File: src/rtl/muldiv_pkg.sv
// Shared types and helpers for the iterative RV32M multiply/divide unit.
// funct3 decodes directly into md_op_t; the helpers classify each op's operand signedness.
package muldiv_pkg;

  typedef enum logic [1:0] {
    IDLE = 2'd0,
    CALC = 2'd1,
    FIX  = 2'd2,
    DONE = 2'd3
  } md_state_t;

  typedef enum logic [2:0] {
    OP_MUL    = 3'b000,
    OP_MULH   = 3'b001,
    OP_MULHSU = 3'b010,
    OP_MULHU  = 3'b011,
    OP_DIV    = 3'b100,
    OP_DIVU   = 3'b101,
    OP_REM    = 3'b110,
    OP_REMU   = 3'b111
  } md_op_t;

  localparam logic [6:0] OPCODE_RTYPE  = 7'b0110011;
  localparam logic [6:0] FUNCT7_MULDIV = 7'b0000001;

  function automatic logic op_is_div(input md_op_t op);
    return (op == OP_DIV) || (op == OP_DIVU) || (op == OP_REM) || (op == OP_REMU);
  endfunction

  function automatic logic op_is_rem(input md_op_t op);
    return (op == OP_REM) || (op == OP_REMU);
  endfunction

  // MULHSU treats rs1 as signed and rs2 as unsigned.
  function automatic logic op_a_signed(input md_op_t op);
    return (op == OP_MUL) || (op == OP_MULH) || (op == OP_MULHSU) ||
           (op == OP_DIV) || (op == OP_REM);
  endfunction

  function automatic logic op_b_signed(input md_op_t op);
    return (op == OP_MUL) || (op == OP_MULH) || (op == OP_DIV) || (op == OP_REM);
  endfunction

endpackage

File: src/rtl/muldiv_step.sv
// One iteration of the sequencer datapath on {acc_hi, acc_lo}: a radix-2 shift-add
// for multiply, or one restoring shift-subtract (one quotient bit) for divide.
module muldiv_step
  import muldiv_pkg::*;
#(
  parameter int XLEN = 32
) (
  input  logic            is_div,
  input  logic [XLEN-1:0] acc_hi,
  input  logic [XLEN-1:0] acc_lo,
  input  logic [XLEN-1:0] operand,
  output logic [XLEN-1:0] acc_hi_nxt,
  output logic [XLEN-1:0] acc_lo_nxt
);

  logic [XLEN:0]   sum;
  logic [XLEN:0]   shifted;
  logic [XLEN-1:0] diff;

  // Multiply: acc_lo holds the remaining multiplier bits; the product shifts in from the top.
  // Divide: acc_hi is the partial remainder, acc_lo shifts dividend out and quotient in.
  always_comb begin
    acc_hi_nxt = '0;
    acc_lo_nxt = '0;
    sum        = {1'b0, acc_hi} + (acc_lo[0] ? {1'b0, operand} : '0);
    shifted    = {acc_hi, acc_lo[XLEN-1]};
    diff       = shifted[XLEN-1:0] - operand;

    if (is_div) begin
      if (shifted >= {1'b0, operand}) begin
        acc_hi_nxt = diff;
        acc_lo_nxt = {acc_lo[XLEN-2:0], 1'b1};
      end else begin
        acc_hi_nxt = shifted[XLEN-1:0];
        acc_lo_nxt = {acc_lo[XLEN-2:0], 1'b0};
      end
    end else begin
      acc_hi_nxt = sum[XLEN:1];
      acc_lo_nxt = {sum[0], acc_lo[XLEN-1:1]};
    end
  end

endmodule

File: src/rtl/muldiv_sequencer.sv
// Iterative RV32M multiply/divide unit beside the execute-stage ALU: XLEN iterations on operand
// magnitudes, then one sign-fix cycle. Divide-by-zero and signed overflow bypass the iterations.
module muldiv_sequencer
  import muldiv_pkg::*;
#(
  parameter int XLEN = 32
) (
  input  logic            clk,
  input  logic            rst_n,
  input  logic            start,
  input  logic [2:0]      funct3,
  input  logic [XLEN-1:0] op_a,
  input  logic [XLEN-1:0] op_b,
  input  logic            flush,
  output logic            busy,
  output logic            stall,
  output logic            done,
  output logic [XLEN-1:0] result
);

  localparam int              CW        = $clog2(XLEN);
  localparam logic [CW-1:0]   LAST_ITER = CW'(XLEN - 1);
  localparam logic [XLEN-1:0] MOST_NEG  = {1'b1, {(XLEN-1){1'b0}}};

  md_state_t       state_q, state_d;
  md_op_t          op_q, op_d;
  logic [CW-1:0]   count_q, count_d;
  logic [XLEN-1:0] acc_hi_q, acc_hi_d;
  logic [XLEN-1:0] acc_lo_q, acc_lo_d;
  logic [XLEN-1:0] opnd_q, opnd_d;
  logic [XLEN-1:0] result_q, result_d;
  logic            neg_q, neg_d;
  logic            neg_r_q, neg_r_d;

  md_op_t          req_op;
  logic            sign_a, sign_b;
  logic [XLEN-1:0] mag_a, mag_b;
  logic            div_by_zero, div_overflow;
  logic            idle_like, accept;

  logic            step_is_div;
  logic [XLEN-1:0] step_hi, step_lo;

  logic [2*XLEN-1:0] prod, prod_fix;
  logic [XLEN-1:0]   quot_fix, rem_fix, fix_value;

  always_comb begin
    req_op       = md_op_t'(funct3);
    sign_a       = op_a_signed(req_op) & op_a[XLEN-1];
    sign_b       = op_b_signed(req_op) & op_b[XLEN-1];
    mag_a        = sign_a ? -op_a : op_a;
    mag_b        = sign_b ? -op_b : op_b;
    div_by_zero  = op_is_div(req_op) && (op_b == '0);
    div_overflow = ((req_op == OP_DIV) || (req_op == OP_REM)) &&
                   (op_a == MOST_NEG) && (op_b == '1);
    idle_like    = (state_q == IDLE) || (state_q == DONE);
    accept       = start && !flush && idle_like;
    busy         = (state_q == CALC) || (state_q == FIX);
    stall        = (start && idle_like) || busy;
    done         = (state_q == DONE);
    result       = result_q;
    step_is_div  = op_is_div(op_q);
  end

  muldiv_step #(.XLEN(XLEN)) u_step (
    .is_div     (step_is_div),
    .acc_hi     (acc_hi_q),
    .acc_lo     (acc_lo_q),
    .operand    (opnd_q),
    .acc_hi_nxt (step_hi),
    .acc_lo_nxt (step_lo)
  );

  // neg_q flags product/quotient negation; neg_r_q flags remainder negation (follows dividend).
  always_comb begin
    prod     = {acc_hi_q, acc_lo_q};
    prod_fix = neg_q ? -prod : prod;
    quot_fix = neg_q ? -acc_lo_q : acc_lo_q;
    rem_fix  = neg_r_q ? -acc_hi_q : acc_hi_q;
    case (op_q)
      OP_MUL:                       fix_value = prod_fix[XLEN-1:0];
      OP_MULH, OP_MULHSU, OP_MULHU: fix_value = prod_fix[2*XLEN-1:XLEN];
      OP_DIV, OP_DIVU:              fix_value = quot_fix;
      OP_REM, OP_REMU:              fix_value = rem_fix;
      default:                      fix_value = '0;
    endcase
  end

  always_comb begin
    state_d  = state_q;
    op_d     = op_q;
    count_d  = count_q;
    acc_hi_d = acc_hi_q;
    acc_lo_d = acc_lo_q;
    opnd_d   = opnd_q;
    neg_d    = neg_q;
    neg_r_d  = neg_r_q;
    result_d = result_q;

    if (flush) begin
      state_d = IDLE;
    end else begin
      case (state_q)
        IDLE, DONE: begin
          if (accept) begin
            op_d    = req_op;
            count_d = '0;
            neg_d   = sign_a ^ sign_b;
            neg_r_d = sign_a;
            if (div_by_zero) begin
              result_d = op_is_rem(req_op) ? op_a : '1;
              state_d  = DONE;
            end else if (div_overflow) begin
              result_d = (req_op == OP_REM) ? '0 : op_a;
              state_d  = DONE;
            end else begin
              acc_hi_d = '0;
              acc_lo_d = op_is_div(req_op) ? mag_a : mag_b;
              opnd_d   = op_is_div(req_op) ? mag_b : mag_a;
              state_d  = CALC;
            end
          end else if (state_q == DONE) begin
            state_d = IDLE;
          end
        end
        CALC: begin
          acc_hi_d = step_hi;
          acc_lo_d = step_lo;
          count_d  = count_q + 1'b1;
          if (count_q == LAST_ITER) state_d = FIX;
        end
        FIX: begin
          result_d = fix_value;
          state_d  = DONE;
        end
        default: state_d = IDLE;
      endcase
    end
  end

  always_ff @(posedge clk or negedge rst_n) begin
    if (!rst_n) begin
      state_q  <= IDLE;
      op_q     <= OP_MUL;
      count_q  <= '0;
      acc_hi_q <= '0;
      acc_lo_q <= '0;
      opnd_q   <= '0;
      neg_q    <= 1'b0;
      neg_r_q  <= 1'b0;
      result_q <= '0;
    end else begin
      state_q  <= state_d;
      op_q     <= op_d;
      count_q  <= count_d;
      acc_hi_q <= acc_hi_d;
      acc_lo_q <= acc_lo_d;
      opnd_q   <= opnd_d;
      neg_q    <= neg_d;
      neg_r_q  <= neg_r_d;
      result_q <= result_d;
    end
  end

endmodule

File: config.mk
export PLATFORM = asap7
export DESIGN_NAME = muldiv_sequencer
export DESIGN_NICKNAME = d
export VERILOG_FILES = /design/src/rtl/muldiv_pkg.sv /design/src/rtl/muldiv_step.sv /design/src/rtl/muldiv_sequencer.sv
export SDC_FILE = /design/constraint.sdc
export NUM_CORES = 1
export LEC_CHECK = 0
export BUFFER_PORTS_ARGS = -buffer_cell BUFx2_ASAP7_75t_R
export CORE_UTILIZATION = 64
export CORNER = WC
export CTS_CLUSTER_DIAMETER = 40
export DETAILED_ROUTE_END_ITERATION = 6
export PLACE_DENSITY = 0.87
export SYNTH_ARGS = -nofsm -noshare
export SYNTH_HDL_FRONTEND = slang
export SYNTH_HIERARCHICAL = 1
export SYNTH_MINIMUM_KEEP_SIZE = 0
export SYNTH_SLANG_ARGS = --single-unit
File: constraint.sdc
# times in ps, capacitances in fF
create_clock -name clk -period 1322 [get_ports clk]
set_input_delay 132.2 -clock clk [delete_from_list [all_inputs] [get_ports clk]]
set_output_delay 132.2 -clock clk [all_outputs]
set_load 2 [all_outputs]
# After elaboration in Yosys (flattened, before gate mapping)
# Index checks and enable logic that the tools add are counted.
totals:
  in_bits: 71
  ff_bits: 140
  output_inout_bits: 35
  wordCells: 125
classes:
  add_sub_neg: 8
  mux: 36
  n_eq_ne: 25
  n_bitwise: 6
  n_reduce_logical: 40
  magnitude_cmp: 1
op_table:
  columns: ["cell", "count"]
  rows:
  - ["2-to-1 mux 32 bit", 21]
  - ["case mux 32 bit (2 select lines)", 3]
  - ["negator 32 bit", 4]
  - ["case mux 32 bit (4 select lines)", 1]
  - ["== test 32 bit (second input constant)", 2]
  - ["2-to-1 mux 64 bit", 1]
  - ["negator 64 bit", 1]
  - ["adder 32 x 33 -> 33 bit", 1]
  - [">= comparator 33 x 32 -> 1 bit", 1]
  - ["zero test 32 bit", 1]
  - ["subtractor 32 bit", 1]
  - ["== test 3 bit (second input constant)", 8]
  - ["logical OR 1 bit", 17]
  - ["2-to-1 mux 2 bit", 6]
  - ["case mux 5 bit (2 select lines)", 1]
  - ["AND reduction 5 bit", 2]
  - ["== test 3 x 2 -> 1 bit (second input constant)", 3]
  - ["== test 3 x 1 -> 1 bit (second input constant)", 2]
  - ["logical AND 1 bit", 6]
  - ["zero test 3 bit", 2]
  - ["!= test 2 bit (second input constant)", 3]
  - ["case mux 2 bit (3 select lines)", 1]
  - ["AND reduction 3 bit", 2]
  - ["OR reduction 2 bit", 3]
  - ["other kinds (18)", 23]

# Longest topological paths before layout
# Gate-level depths: netlist of the first run.
logic_depth:
  depth_word: 12
  mapped_depth: 26
  ltp_nobuf: 17

# Modules after synthesis
# The synthesis of the first run kept the hierarchy.
by_module_without_submodules:
  columns: ["mod", "area_per_inst_um2", "cells_each", "seq_area_each_um2", "n_inst"]
  rows:
  - ["muldiv_sequencer", 193.579, 1556, 53.071, 1]
  - ["muldiv_step", 94.653, 916, 0.000, 1]

# Least setup slack after synthesis of the first run
# Ideal clock, no wire load.
synth_path:
  path_kind: "register -> register"
  from: "register acc_lo_q[0]"
  to: "register acc_hi_q[27]"
  path_buffers: 10
  period_less_slack_ps: 1274.3
  setup_ps: 11.2
  arrival_ps: 1263.1
  setup_slack_ps: 47.7
  path_stages_with_launch: 27
  t_required_ps: 1310.8
  path_cell_list: "DFFASRHQNx1 INVx1 BUFx4f BUFx2 BUFx2 BUFx2 BUFx2 BUFx2 BUFx2 BUFx2 NAND2x1 FAx1 MAJx2 AO222x2 MAJx2 AO32x1 MAJx2 AO32x1 AO221x1 AND2x2 AO221x1 AO21x1 XNOR2x1 OA211x2 BUFx6f AO32x1 BUFx2"
synth_via:
  elab_chain_cells: 4
synth_rtl:
  columns: ["element", "line", "rtl"]
  rows:
  - ["from (decl)", "muldiv_sequencer.sv:29", "logic [XLEN-1:0] acc_lo_q, acc_lo_d;"]
  - ["from (signal assigned)", "muldiv_sequencer.sv:157", "acc_lo_q <= acc_lo_d;"]
  - ["2-to-1 mux 32 bit", "muldiv_step.sv:25", "sum = {1'b0, acc_hi} + (acc_lo[0] ? {1'b0, operand} : '0);"]
  - ["adder 32 x 33 -> 33 bit", "muldiv_step.sv:25", null]
  - ["2-to-1 mux 32 bit", "muldiv_step.sv:29", "if (is_div) begin"]
  - ["via step_hi[27]", "muldiv_sequencer.sv:42", "logic [XLEN-1:0] step_hi, step_lo;"]
  - ["case mux 32 bit (2 select lines)", "muldiv_sequencer.sv:103", "case (state_q)"]
  - ["to (signal assigned)", "muldiv_sequencer.sv:156", "acc_hi_q <= acc_hi_d;"]
  - ["to (decl)", "muldiv_sequencer.sv:28", "logic [XLEN-1:0] acc_hi_q, acc_hi_d;"]
# The timed path passes the listed nets, and every way through them passes these cells.
# A chain may end at the register's enable or synchronous reset.

# Worst setup path in the final report of the first run
layout_path:
  from: "register acc_hi_q[2]"
  to: "register acc_hi_q[31]"
layout_via:
  elab_chain_cells: 4
  elab_cells_between_ends: 6
  classes_between: "add/sub: 2; order compare: 1; mux: 3"
layout_rtl:
  columns: ["element", "line", "rtl"]
  rows:
  - ["subtractor 32 bit or >= comparator 33 x 32 -> 1 bit (tied branches)", "muldiv_step.sv:27, muldiv_step.sv:30", null]
  - ["2-to-1 mux 32 bit", "muldiv_step.sv:30", "if (shifted >= {1'b0, operand}) begin"]
  - ["2-to-1 mux 32 bit (*)", "muldiv_step.sv:29", null]
  - ["via step_hi[31]", "muldiv_sequencer.sv:42", null]
  - ["case mux 32 bit (2 select lines) (*)", "muldiv_sequencer.sv:103", null]
# Mark *: on every way through the listed nets, which the timed path passes. The rest lies on a longest branch.

==> key figures, run 1 <==
Die
  • Core area: 446 um2
  • Die Span Y: 23.2 um
  • Die area: 539 um2
  • I/O pin count: 106
  • Row cnt: 78
  • Starting Density: 64.7%
  • Die width: 23.2 um

Power
  • Internal power: 0.655 mW
  • Net Sw Frac: 46.0%
  • Pwr dens: 4120 nW/um2
  • Worst VDD drop: 0.00275 V
  • Part of the power in combinational logic: 75.8%
  • NetSw: 0.560 mW
  • Flop pwr share: 16.2%
  • Leakage: 3140 nW
  • Clock power share: 8.0%

STA
  • Period utilization: 77.6%
  • Worst hold slack: 13.8 ps
  • Final Hold Vio Count: 0
  • F_max: 975 MHz
  • Sum of negative setup slack: 0 ps
  • Worst-Margin Slew: 293 ps
  • Clock Skews: 8.55 ps
  • Final period demand of the worst path: 1026 ps
  • Max-slew headroom: 8.36%
  • Setup Viol. Count Final: 0
  • RSZ-0062 raised after global routing: no
  • Slew Viols, Final: 0

Status
  • Status: completed

Final layout
  • Commonest non-fill, non-tap cell in the layout: AO21x1
  • Area growth, synth to finish: 2.70%
  • Most frequent cells in the layout: 276 x AO21x1, 231 x AND2x2, 214 x XNOR2x2
  • Antenna fix cells: 0
  • Layout cell share with drive strength beyond 1: 39.6%
  • Layout Nets: 2597
  • Fin cells: 2692

Placed design
  • Placer Congestion: 0.685
  • Hpwl dp: 6.36 mm
  • Placed cell count: 2660
  • Buffers on Ports: 105

Route
  • WL/cell: 3.02 um
  • Via density per instance: 9.27
  • ANT nets after route: 0
  • Routed via count: 24900
  • Final wirelength: 8.12 mm
  • DR pass1 iterations: 6
  • Initial DRC Count: 798
  • DRC viols: 0

Logic synthesis
  • Seq/Total Area, Yosys: 18.4%
  • Post-synth top area cell: DFFASRHQNx1
  • FF+latch count, synth: 140
  • Top_reg_cell synth: DFFASRHQNx1
  • Async S/R FF share, synth: 100%
  • Synthesized area per cell: 0.117 um2
  • Synthesized cell area: 288 um2
  • Yosys warning total: 33
  • Gate Count Post-Synth: 2472
  • Synth top area cells: DFFASRHQNx1 18%, XNOR2x2 12%, AO21x1 8.4%
  • Synth unique cells: 43
  • Synth top area share: 18.4%

Clock network
  • CTS tree: built
  • Clock Sinks: 140
  • Inserted Clock Buffers: 17
  • Root buffer cell: BUFx4
  • CTS Buffer Depth: 2
  • Worst skew pair latency: 135 ps
  • Resized cells post-CTS: 0
  • H-tree depth: 4
  • Post-CTS setup buffers: 0
  • Reg clk slew, reported paths: 25 ps

Critical path
  • CP endpoint kind: register
  • CP delay by family, top: compound AO/OA/AOI/OAI gates
  • CP bufs+invs: 2
  • Worst Path Required: 1422 ps
  • Worst-path cell with the longest stage delay: DFFASRHQNx1
  • Worst reg2reg startpoint: acc_hi_q[2]$_DFFE_PN0P_
  • Cell Chain, Critical Path: INVx1 > XNOR2x2 > OA211x2 > OA31x2 > OAI21x1 > AO31x2 > AO21x1 > AO21x1 > AO32x2 > INVx1 > AND2x2 > XNOR2x2 > OA21x2 > AO32x1
  • Crit path largest cell delay: 135 ps
  • CP max FO: 27
  • WS Path Type: register to register
  • Crit path launch type: register
  • Critical path startpoint: acc_hi_q[2]$_DFFE_PN0P_
  • WP data arrival: 1126 ps

Job
  • Max Cap Viol: 0

Global route
  • First-pass GRT wire length: 11.9 mm
  • GRT Resource Usage Total: 17.7%
  • Vias in the first global route: 21300
  • Largest net degree at the start of global routing: 85
  • Remaining Overflow, GRT: 0

Min path
  • Min-delay worst type: input port to asynchronous set/reset pin
Yosys cell counts, types with 69 or more instances:
library cell / n
INVx1: 217
AO21x1: 276
NAND2x1: 99
OR3x1: 84
OA211x2: 71
BUFx2: 223
OA21x2: 129
DFFASRHQNx1: 140
NOR2x1: 69
AND2x2: 231
XNOR2x2: 214
AND3x1: 94
AND4x1: 77
final timing paths:
check,to,slack (ps),cells after the start
min in group clk,state_q[1]$_DFFE_PN0P_,44,3
max in group asynchronous,opnd_q[9]$_DFFE_PN0P_,1060,3
worst min register to register,opnd_q[0]$_DFFE_PN0P_,88,1
worst max-delay path,acc_hi_q[31]$_DFFE_PN0P_,296,14
worst min-delay path,count_q[4]$_DFFE_PN0P_,14,2
worst max register to register,acc_hi_q[31]$_DFFE_PN0P_,296,14
cell families after synthesis:
kind of cell,after synthesis,share of synthesized area [%]
DFF,140,18.4
other,1,0.0152
buffers and inverters,458,9.63
adders and majority gates,59,2.74
and+or+nand+nor,789,25.1
xor gates and xnor gates,256,14.3
AOI/OAI and AO/OA,769,29.8
state kept, by name, indices dropped and copies added (netlist names):
| signal | cells |
|---|---|
| neg_q | 1 |
| opnd_q | 32 |
| result | 32 |
| count_q | 5 |
| acc_lo_q | 32 |
| neg_r_q | 1 |
| op_q | 3 |
| acc_hi_q | 32 |
| state_q | 2 |
layer usage:
metal  up-vias  GRT usage, %  wire (um)
M2       13200          37.3       2240
M3        2776          37.1       4070
M5           5          5.27        344
M4         313          6.94       1460
M6           0             0          1
M1        8635             -          -
M7           -             0          0
metrics by stage:
| step | power, mW | area (um2) | utilization [%] | setup slack, ps |
|---|---|---|---|---|
| global route | 1.25 | 296 | 66.4 | 280 |
| floorplan | 1.00 | 294 | - | 47.7 |
| CTS | 1.20 | 296 | 66.4 | 320 |
| finish | 1.22 | 296 | 66.4 | 296 |
| global placement | 1.09 | 291 | 65.2 | 341 |
| detailed placement | 1.10 | 291 | 65.2 | 323 |
cell type report:
| cell class | count | area (um2) |
|---|---|---|
| Sequential cell | 140 | 53.1 |
| Clock buffer | 21 | 4.05 |
| Timing Repair Buffer | 135 | 10.1 |
| Fill cell | 2254 | 150 |
| Clock inverter | 10 | 1.18 |
| Tie cell | 140 | 6.12 |
| Inverter | 217 | 9.59 |
| Multi-Input combinational cell | 1873 | 207 |
| Tap cell | 156 | 4.55 |
power by group through the flow:
stage / Sequential, mW / Combinational, mW / Clock [mW]
final: 0.198 / 0.923 / 0.0977
after CTS: 0.196 / 0.903 / 0.0974
after global placement: 0.196 / 0.890 / 0
after global routing: 0.199 / 0.944 / 0.101
after detailed placement: 0.198 / 0.901 / 0
after floorplan: 0.180 / 0.820 / 0
worst reg2reg max path: stages, from the launching register on:
cell	delay [ps]
DFFASRHQNx1	135
INVx1	109
XNOR2x2	85
OA211x2	57
OA31x2	54
OAI21x1	31
AO31x2	43
AO21x1	39
AO21x1	34
AO32x2	123
INVx1	112
AND2x2	63
XNOR2x2	43
OA21x2	29
AO32x1	36
what timing repair did:
item,CTS,global route
hold buffers,1,0
hold endpoints to repair,7,0
endpoints found under the setup margin,0,0
No activity file was read; power rests on OpenSTA's default activity.
==> run 2: changes to the inputs <==
Settings changed: ABC_AREA set to 1, PLACE_DENSITY 0.87 to 0.86.
Clock period 1322 ps to 990 ps, I/O delays scaled along.
==> key figures, run 2 <==
Logic synthesis
  • Seq/Total Area, Yosys: 14.8% (-3.6 points)
  • Gate Count Post-Synth: 3340 (+35%)
  • Count leader, synth: INVx1
  • Synth unique cells: 41 (-4.7%)
  • Synth top area cells: DFFASRHQNx1 15%, OAI21x1 13%, AOI21x1 11%
  • Post-synth top area cell: DFFASRHQNx1
  • Async S/R FF share, synth: 100% (unchanged)
  • Synthesized area per cell: 0.107 um2 (-8.2%)
  • FF+latch count, synth: 140 (unchanged)
  • Synth cell count leaders: 471 x INVx1, 434 x NAND2x1, 404 x OAI21x1, 382 x NOR2x1, 341 x AOI21x1
  • Yosys warning total: 33 (unchanged)
  • Top_reg_cell synth: DFFASRHQNx1
  • Synth top area share: 14.8% (-3.6 points)
  • Synthesized cell area: 358 um2 (+24%)

Global route
  • GRT Resource Usage Total: 17.6% (-0.14 points)
  • Vias in the first global route: 25700 (+21%)
  • First-pass GRT wire length: 14.3 mm (+20%)
  • Remaining Overflow, GRT: 0 (unchanged)
  • Largest net degree at the start of global routing: 82 (-3.5%)

Job
  • Max Cap Viol: 0 (unchanged)

Route
  • WL/cell: 2.63 um (-13%)
  • DR WL M3: 4.69 mm (+15%)
  • Wire length on M2: 2.86 mm (+27%)
  • Initial DRC Count: 768 (-3.8%)
  • DRC viols: 0 (unchanged)
  • Routed via count: 29600 (+19%)
  • M4 wire length: 1.66 mm (+13%)
  • DR pass1 iterations: 5 (-1)
  • ANT nets after route: 0 (unchanged)
  • Via density per instance: 8.12 (-12%)
  • Final wirelength: 9.58 mm (+18%)

Critical path
  • WP data arrival: 919 ps (-207 ps)
  • CP endpoint kind: register
  • Crit path launch type: register
  • CP max FO: 21 (-22%)
  • Worst Path Required: 1071 ps (-352 ps)
  • WS Path Type: register to register

STA
  • Clock Skews: 13.9 ps (+5.32 ps)
  • Worst-Margin Slew: 250 ps (-43.0 ps)
  • RSZ-0062 raised after global routing: no
  • Final period demand of the worst path: 838 ps (-188 ps)
  • Slew Viols, Final: 0 (unchanged)
  • Setup Viol. Count Final: 0 (unchanged)
  • F_max: 1190 MHz (+22%)
  • Max-slew headroom: 21.8% (+13 points)
  • Sum of negative setup slack: 0 ps (unchanged)
  • Final Hold Vio Count: 0 (unchanged)
  • Period utilization: 84.7% (+7.1 points)

Die
  • Die width: 25.6 um (+10%)
  • I/O pin count: 106 (unchanged)
  • Core area: 554 um2 (+24%)
  • Die area: 657 um2 (+22%)
  • Die Span Y: 25.6 um (+10%)
  • Row cnt: 87 (+12%)
  • Starting Density: 64.5% (-0.15 points)

Final layout
  • Layout Nets: 3536 (+36%)
  • Layout cell share with drive strength beyond 1: 16.2% (-23 points)
  • Final core occ: 67.2% (+0.77 points)
  • FF+latch area: 53.1 um2 (unchanged)
  • Area growth, synth to finish: 4.13%
  • Antenna fix cells: 0 (unchanged)
  • Filler instances: 2950 (+31%)
  • Footprint of the multi-input gates: 268 um2 (+29%)
  • Commonest non-fill, non-tap cell in the layout: INVx1
  • Most frequent cells in the layout: 461 x INVx1, 434 x NAND2x1, 404 x OAI21x1

Clock network
  • CTS tree: built
  • Reg clk slew, reported paths: 20 ps (-5 ps)
  • Worst skew pair latency: 122 ps (-13 ps)
  • H-tree depth: 4 (unchanged)
  • Clock Sinks: 140 (unchanged)
  • CTS Buffer Depth: 2 (unchanged)
  • Resized cells post-CTS: 0 (unchanged)
  • Root buffer cell: BUFx8
  • Inserted Clock Buffers: 17 (unchanged)

Power
  • Worst VDD drop: 0.00336 V (+22%)
  • Pwr dens: 6280 nW/um2 (+53%)
  • Leakage: 3820 nW (+21%)

Min path
  • Min-delay worst type: input port to asynchronous set/reset pin

Placed design
  • Hpwl dp: 7.91 mm (+24%)
  • Buffers on Ports: 105 (unchanged)
  • Placer Congestion: 0.688 (+0.41%)

Status
  • Status: completed
[run 2: cell count changes after synthesis, sizes merged, moves of 94 or more]
cell,before,now
OAI21,42,404
NAND2,99,448
NOR2,69,390
AOI21,58,341
INV,217,477
XNOR2,217,23
AND2,231,137
[run 2: final timing paths]
kind                                                from                  endpoint  slack (ps)  depth (start not counted)
worst min-delay path                               rst_n    count_q[3]$_DFFE_PN0P_          16                          2
worst max register to register  acc_hi_q[10]$_DFFE_PN0P_   acc_hi_q[4]$_DFFE_PN0P_         152                         14
worst min register to register    opnd_q[26]$_DFFE_PN0P_    opnd_q[26]$_DFFE_PN0P_          86                          1
max in group asynchronous                          rst_n  acc_hi_q[20]$_DFFE_PN0P_         761                          3
min in group clk                               funct3[0]       op_q[0]$_DFFE_PN0P_          20                          2
worst max-delay path            acc_hi_q[10]$_DFFE_PN0P_   acc_hi_q[4]$_DFFE_PN0P_         152                         14
[run 2: stage by stage]
| step | power [mW] | cells | setup WS (ps) | area (um2) | hold slack [ps] |
|---|---|---|---|---|---|
| 6_report | 2.34 | 3649 | 152 | 372 | 16.3 |
| 4_1_cts | 2.30 | 3649 | 174 | 372 | 18.4 |
| 2_1_floorplan | 1.91 | 3479 | 318 | 364 | 70.8 |
| 5_1_grt | 2.41 | 3649 | 139 | 372 | 16.4 |
| 3_5_place_dp | 2.13 | 3617 | 183 | 365 | 84.8 |
| 3_3_place_gp | 2.11 | 3617 | 203 | 365 | 83.1 |
[run 2: what timing repair did]
item / in CTS / in global routing
endpoints found under the hold margin: 6 / 0
hold buffers: 1 / 0
setup buffers: 0 / 0
[run 2: cell families after synthesis]
| group | share of synthesized area (%) |
|---|---|
| buffers and inverters | 10.2 |
| other | 0.0122 |
| and+or+nand+nor | 35.9 |
| DFF | 14.8 |
| adders and majority gates | 0.188 |
| xor gates and xnor gates | 5.84 |
| AOI/OAI and AO/OA | 33.0 |
[run 2: per-layer routing]
metal | global-route usage, % | share of wire, %
M7 | 0.103 | 0.063
M2 | 38.9 | 30
M4 | 6.72 | 17
M5 | 4.74 | 3.7
M3 | 35.4 | 49
M6 | 0.269 | 0.19
[run 2: layout make-up]
| class | instances | share of cell area (%) |
|---|---|---|
| multi-input cells | 2536 | 72.0 |
| flip-flops and latches | 140 | 14.3 |
| inverters | 477 | 5.71 |
| repair buffers | 151 | 3.12 |
| tie cells | 140 | 1.64 |
| clock buffers | 20 | 1.57 |
| well taps | 174 | 1.36 |
| clock inverters | 11 | 0.384 |
[run 2: power by group]
part | internal (mW) | total [mW] | switching (mW)
combinational | 0.670 | 1.88 | 1.20
clock | 0.104 | 0.170 | 0.0659
sequential | 0.219 | 0.293 | 0.0737
total | 0.993 | 2.34 | 1.34
[run 2: worst max-delay path, stage by stage (launching register included)]
cell	delay, ps
DFFASRHQNx1	127
INVx1	95
XNOR2x2	85
NAND2x1	25
NOR2x1	24
INVx1	32
NOR2x1	34
NAND2x1	31
OAI21x1	26
AOI21x1	77
BUFx3	96
NOR2x1	44
OAI21x1	26
AND3x1	38
AO21x1	26
